[config.mk]
export PLATFORM = asap7
export DESIGN_NAME = auteur_mc_fifo
export DESIGN_NICKNAME = d
export VERILOG_FILES = /design/src/rtl/auteur_mc_fifo.sv
export SDC_FILE = /design/constraint.sdc
export NUM_CORES = 2
export LEC_CHECK = 0
export BUFFER_PORTS_ARGS = -buffer_cell BUFx4_ASAP7_75t_R
export CAP_MARGIN = 15
export CORE_MARGIN = 1.5
export CORE_UTILIZATION = 45
export CORNER = TC
export DETAILED_ROUTE_END_ITERATION = 8
export PLACE_DENSITY = 0.6
export SLEW_MARGIN = 20
export SYNTH_ARGS = -nofsm -noshare
export SYNTH_HDL_FRONTEND = slang
export SYNTH_SLANG_ARGS = --single-unit
[constraint.sdc]
# times in ps, capacitances in fF
create_clock -name clk_i -period 3690 [get_ports clk_i]
set_input_delay 184.5 -clock clk_i [delete_from_list [all_inputs] [get_ports clk_i]]
set_output_delay 184.5 -clock clk_i [all_outputs]
set_load 2 [all_outputs]
[src/rtl/auteur_mc_fifo.sv]
// Bank of NumChannels independent circular FIFOs with per-channel status,
// sticky overflow/underflow flags, synchronous flush and optional fall-through.
module auteur_mc_fifo #(
  parameter int unsigned  NumChannels = 4,
  parameter int unsigned  Depth       = 8,
  parameter int unsigned  DataWidth   = 32,
  parameter bit           FallThrough = 1'b0,
  localparam int unsigned CntWidth    = $clog2(Depth + 1)
) (
  input  logic                             clk_i,
  input  logic                             rst_i,
  input  logic [NumChannels-1:0]           flush_i,
  input  logic                             clr_err_i,
  input  logic [NumChannels-1:0]           push_i,
  input  logic [NumChannels*DataWidth-1:0] data_i,
  output logic [NumChannels-1:0]           full_o,
  input  logic [NumChannels-1:0]           pop_i,
  output logic [NumChannels*DataWidth-1:0] data_o,
  output logic [NumChannels-1:0]           empty_o,
  output logic [NumChannels*CntWidth-1:0]  usage_o,
  output logic [NumChannels-1:0]           overflow_o,
  output logic [NumChannels-1:0]           underflow_o
);

  localparam int unsigned         PtrWidth = (Depth > 1) ? $clog2(Depth) : 1;
  localparam logic [CntWidth-1:0] CntFull  = CntWidth'(Depth);
  localparam logic [PtrWidth-1:0] PtrLast  = PtrWidth'(Depth - 1);

  // Explicit wrap so Depth need not be a power of two.
  function automatic logic [PtrWidth-1:0] ptr_next(input logic [PtrWidth-1:0] ptr);
    return (ptr == PtrLast) ? '0 : ptr + PtrWidth'(1);
  endfunction

  for (genvar c = 0; c < NumChannels; c++) begin : g_ch
    logic [DataWidth-1:0] mem_q [Depth];
    logic [PtrWidth-1:0]  wr_ptr_q, wr_ptr_d;
    logic [PtrWidth-1:0]  rd_ptr_q, rd_ptr_d;
    logic [CntWidth-1:0]  count_q, count_d;
    logic                 ovf_q, ovf_d;
    logic                 unf_q, unf_d;

    logic [DataWidth-1:0] din;
    logic                 flush;
    logic                 is_full;
    logic                 fall_thru;
    logic                 empty_vis;
    logic                 pop_acc;
    logic                 bypass;
    logic                 push_acc;
    logic                 pop_mem;
    logic                 ovf_set;
    logic                 unf_set;
    logic [DataWidth-1:0] head;

    assign din   = data_i[c*DataWidth +: DataWidth];
    assign flush = flush_i[c];

    // Handshake decode. A fall-through channel looks non-empty whenever a
    // push is presented to it while it holds nothing.
    // NOTE: every always_comb output is assigned on every path, so no latch is inferred.
    always_comb begin
      is_full   = (count_q == CntFull);
      fall_thru = FallThrough && (count_q == '0) && push_i[c];
      empty_vis = (count_q == '0) && !fall_thru;
      pop_acc   = pop_i[c] && !empty_vis && !flush;
      bypass    = fall_thru && pop_acc;
      push_acc  = push_i[c] && (!is_full || pop_acc) && !flush && !bypass;
      pop_mem   = pop_acc && !bypass;
      ovf_set   = push_i[c] && is_full && !pop_acc && !flush;
      unf_set   = pop_i[c] && empty_vis && !flush;
    end

    always_comb begin
      count_d  = count_q;
      wr_ptr_d = wr_ptr_q;
      rd_ptr_d = rd_ptr_q;
      if (flush) begin
        count_d  = '0;
        wr_ptr_d = '0;
        rd_ptr_d = '0;
      end else begin
        if (push_acc) wr_ptr_d = ptr_next(wr_ptr_q);
        if (pop_mem)  rd_ptr_d = ptr_next(rd_ptr_q);
        if (push_acc && !pop_mem)      count_d = count_q + CntWidth'(1);
        else if (!push_acc && pop_mem) count_d = count_q - CntWidth'(1);
      end
      // A fresh error outranks a simultaneous clear.
      ovf_d = (ovf_q && !clr_err_i) || ovf_set;
      unf_d = (unf_q && !clr_err_i) || unf_set;
    end

    // NOTE: sequential state uses non-blocking assignments so every register samples pre-edge values.
    always_ff @(posedge clk_i or posedge rst_i) begin
      if (rst_i) begin
        count_q  <= '0;
        wr_ptr_q <= '0;
        rd_ptr_q <= '0;
        ovf_q    <= 1'b0;
        unf_q    <= 1'b0;
      end else begin
        count_q  <= count_d;
        wr_ptr_q <= wr_ptr_d;
        rd_ptr_q <= rd_ptr_d;
        ovf_q    <= ovf_d;
        unf_q    <= unf_d;
      end
    end

    // NOTE: storage is reset too, so a fresh channel never exposes stale data.
    always_ff @(posedge clk_i or posedge rst_i) begin
      if (rst_i) begin
        for (int unsigned i = 0; i < Depth; i++) mem_q[i] <= '0;
      end else if (push_acc) begin
        mem_q[wr_ptr_q] <= din;
      end
    end

    always_comb begin
      head = '0;
      if (!empty_vis) head = fall_thru ? din : mem_q[rd_ptr_q];
    end

    assign data_o[c*DataWidth +: DataWidth] = head;
    assign usage_o[c*CntWidth +: CntWidth]  = count_q;
    assign full_o[c]      = is_full;
    assign empty_o[c]     = empty_vis;
    assign overflow_o[c]  = ovf_q;
    assign underflow_o[c] = unf_q;
  end

endmodule

==> Implementation_results.wiki <==
{| class="wikitable"
! Metric !! Value
|-
| Library cell with the largest summed area after synthesis || DFFASRHQNx1_ASAP7_75t_R
|-
| Number of cells on the worst reg-to-reg path || 6
|-
| Top area cells in the synthesized netlist || DFFASRHQNx1_ASAP7_75t_R (49%), NAND2x1_ASAP7_75t_R (16%), OA21x2_ASAP7_75t_R (13%)
|-
| Via count normalized by instance count || 7.60
|-
| Reg2Reg Capture Point || g_ch[3].mem_q[7]
|-
| Diodes inserted || 0
|-
| Element type at the critical path start || flip-flop
|-
| Crit path max fanout || 119
|-
| Cell breakdown of the critical path || BUFx6f, BUFx3, NAND2x1, OA211x2, OR3x1, AND3x1, BUFx4
|-
| Outcome || finished with violations
|-
| Max Clock Freq || 1.30 GHz
|-
| Number of standard cells in the layout, taps in and fillers out || 7313
|-
| Overall die area || 2110 um^2
|-
| Buffers added on ports || 302
|-
| Total instance count after detailed placement || 7192
|-
| Count of nets left with antenna violations after detail routing || 0
|-
| DRC Markers || 0
|-
| Pre-Repair DR Iteration Count || 5
|-
| Clock Latency Late Sink || 99 ps
|-
| Rel. slew slack || -12.3%
|-
| Total I/O pin count || 303
|-
| Count of final setup violators || 0
|-
| Number of clock sinks || 1072
|-
| Resized Gates After CTS || 0
|-
| Critical path's largest stage delay || 116 ps
|-
| Measured slew at the worst slew-check pin || 359 ps
|-
| Number of global-route vias before repair || 49300
|-
| Leakage Power || 712 nW
|-
| Worst setup path category || reg2out
|-
| Number of maximum-capacitance violations || 0
|-
| CP Capture Point || data_o[76]
|-
| Total of flip-flops plus latches after synthesis || 1072
|-
| Arrival time of data at the critical path endpoint || 583 ps
|-
| Count of cells along the worst hold path || 2
|-
| Reg-to-reg slack, setup || 3163 ps
|-
| Final Critical Period || 768 ps
|-
| Filler Cell Count || 9457
|-
| Combined global-route utilization of all metal layers || 10.1%
|-
| H-tree Lvls || 2
|-
| Type of destination of the critical path || output pin
|-
| Unrepaired setup endpoints after global routing || no
|-
| Starting density of the core || 45.3%
|-
| Total power || 0.00113 W
|-
| Clock transition time at the flip-flop clock pins of the worst setup and hold paths || 18 ps
|-
| Total clock buffers created by CTS || 60
|-
| Synth-to-Final Area Change || 11.4%
|-
| Final Hold Vio Count || 0
|-
| Synthesis Warnings || 1
|-
| Core area || 1830 um^2
|-
| First-pass GRT wire length || 27.8 mm
|-
| Timing startpoint of the critical path || g_ch[2].rd_ptr_q[0]
|-
| Worst hold-check path type || reg2reg
|-
| Crit share post-route || 20.8%
|-
| Total number of nets in the final design || 7018
|-
| Placed Area || 886 um^2
|-
| Post-detail-place hpwl || 10.0 mm
|-
| CTS tree || built
|-
| Placer Congestion || 0.549
|-
| Postcts setup bufs || 0
|-
| Width of the chip || 45.9 um
|-
| Syn Area/Cell || 0.142 um^2
|-
| Power per cell area || 1220 nW/um^2
|-
| Worst Clk Skew || 11.6 ps
|-
| Yosys top cell area share || 49.0%
|-
| Grt total ovfl || 0
|-
| Deepest clock path buffer count || 3
|-
| Data required time at the worst endpoint || 3506 ps
|-
| Proportion of layout cells with a drive suffix above 1 || 30.6%
|-
| Critical Path Slowest Stage Cell || BUFx3_ASAP7_75t_R
|-
| Netlist Area Pre-Place || 829 um^2
|-
| Hold-fix buffer count after cts || 0
|-
| Final total negative setup slack || 0 ps
|-
| Maximum number of pins on one net before global-route repair || 154
|-
| Wirelength, routed || 18.1 mm
|-
| Number of instances in the synthesized netlist || 5820
|-
| Clock root buffer || BUFx16f_ASAP7_75t_R
|-
| Iter 0 DRT Violations || 1232
|-
| Standard-cell rows || 158
|-
| Max-slew violations || 80
|-
| Maximum vdd drop || 0.991 mV
|-
| Sequential share of the synthesized area || 49.0%
|-
| Vertical die dimension || 45.9 um
|-
| Launch point of the worst reg-to-reg path || g_ch[3].count_q[0]
|-
| Summed area of non-filler cells in the final layout || 923 um^2
|-
| Violations in the final reports || slew limit
|-
| Vias || 55600
|-
| Count of unique library cells instantiated by Yosys || 35
|-
| DR WL/cell || 2.48 um
|}
-- cells in the final DEF (no fill, tap or decap), types with 4 or more instances in the layout --
cell / Yosys / routed
TIEHIx1_ASAP7_75t_R: 1 / 1072
DFFASRHQNx1_ASAP7_75t_R: 1072 / 1072
OAI21x1_ASAP7_75t_R: 12 / 12
BUFx10_ASAP7_75t_R: 0 / 12
AND2x2_ASAP7_75t_R: 21 / 21
OR3x1_ASAP7_75t_R: 302 / 302
INVx2_ASAP7_75t_R: 0 / 4
OA211x2_ASAP7_75t_R: 525 / 525
BUFx8_ASAP7_75t_R: 0 / 14
NAND2x1_ASAP7_75t_R: 1555 / 1555
OR4x1_ASAP7_75t_R: 16 / 16
NAND3x1_ASAP7_75t_R: 4 / 4
OR2x2_ASAP7_75t_R: 14 / 14
BUFx24_ASAP7_75t_R: 0 / 59
BUFx4_ASAP7_75t_R: 0 / 302
BUFx16f_ASAP7_75t_R: 0 / 10
BUFx2_ASAP7_75t_R: 332 / 6
BUFx3_ASAP7_75t_R: 83 / 56
INVx4_ASAP7_75t_R: 0 / 5
AO32x1_ASAP7_75t_R: 11 / 11
BUFx6f_ASAP7_75t_R: 38 / 20
AO21x1_ASAP7_75t_R: 18 / 18
AND3x1_ASAP7_75t_R: 140 / 140
INVx1_ASAP7_75t_R: 578 / 573
OA21x2_ASAP7_75t_R: 1030 / 1030
INVx3_ASAP7_75t_R: 1 / 8
NOR2x1_ASAP7_75t_R: 12 / 12
XNOR2x2_ASAP7_75t_R: 17 / 17
-- cells by family after synthesis --
logic type | after synthesis | synth area share, %
simple gates | 2070 | 22.0
compound gates | 1605 | 20.7
flops | 1072 | 49.0
buf+inv | 1051 | 7.83
xor+xnor | 19 | 0.368
fa+ha+maj | 2 | 0.0493
other cells | 1 | 0.00528
-- state kept, by name, summed over array words and instances, names as in the netlist --
name           count
g_ch.count_q      16
g_ch.mem_q      1024
g_ch.wr_ptr_q     12
g_ch.ovf_q         4
g_ch.unf_q         4
g_ch.rd_ptr_q     12
-- power by group --
| group | internal [W] | total, W | switching (W) |
|---|---|---|---|
| clock | 0.000189 | 0.000312 | 0.000123 |
| sequential | 0.000392 | 0.000439 | 0.0000470 |
| combinational | 0.000203 | 0.000375 | 0.000171 |
-- final cells by class --
class	count	area [um^2]	share of cell area [%]
Tie cell	1072	46.9	5.08
Clock buffer	92	31.2	3.38
Clock inverter	14	1.43	0.155
Multi-Input combinational cell	3696	357	38.7
Inverter	579	25.5	2.76
Tap cell	396	11.5	1.25
Sequential cell	1072	406	44.0
Timing Repair Buffer	392	43.0	4.66
-- Yosys cell counts, drive strengths merged --
library cell  number
OR4               16
DFFASRHQN       1072
OAI22              1
AND5               1
FA                 2
AOI211             1
TIEHI              1
OR5                1
OAI21             12
AND2              21
OR2               14
NAND3              5
OA21            1030
NAND2           1555
AO221              2
XNOR2             17
XOR2               2
AO32              11
BUF              472
OA22               2
NOR2              12
OA211            525
AOI21              3
AND3             141
INV              579
AND4               2
OR3              302
AO21              18
-- through the flow --
step | setup slack, ps | hold slack [ps] | util (%)
floorplan | 492 | 65.7 | -
global placement | 2992 | 68.0 | 48.4
detailed placement | 2987 | 68.4 | 48.4
CTS | 2923 | 68.3 | 50.2
global route | 2910 | 69.5 | 50.5
finish | 2922 | 67.9 | 50.5
-- critical path: cells and delay by family (launching register included) --
kind,cells,cell delay [ps]
AO/OA/AOI/OAI,1,44
flip-flops,1,67
buffers and inverters,3,215
AND/OR/NAND/NOR,3,70
-- worst min-delay path by stage --
| stage | endpoint | slack (ps) | startpoint |
|---|---|---|---|
| global route | g_ch[1].unf_q | 70 | g_ch[1].unf_q |
| finish | g_ch[1].ovf_q | 68 | g_ch[1].ovf_q |
| detailed placement | g_ch[1].ovf_q | 68 | g_ch[1].ovf_q |
| floorplan | g_ch[2].wr_ptr_q[0] | 66 | g_ch[2].wr_ptr_q[0] |
| CTS | g_ch[1].ovf_q | 68 | g_ch[1].ovf_q |
| global placement | g_ch[2].unf_q | 68 | g_ch[2].unf_q |
-- layer usage --
metal | vias to the layer above | global-route usage [%] | wire length [um]
M6 | 0 | 0 | 0
M4 | 296 | 2.29 | 1620
M1 | 20100 | - | -
M2 | 32400 | 25.1 | 7280
M7 | - | 0 | 0
M5 | 2 | 2.03 | 530
M3 | 2695 | 20.2 | 8670
(Power assumes the default switching activity.)
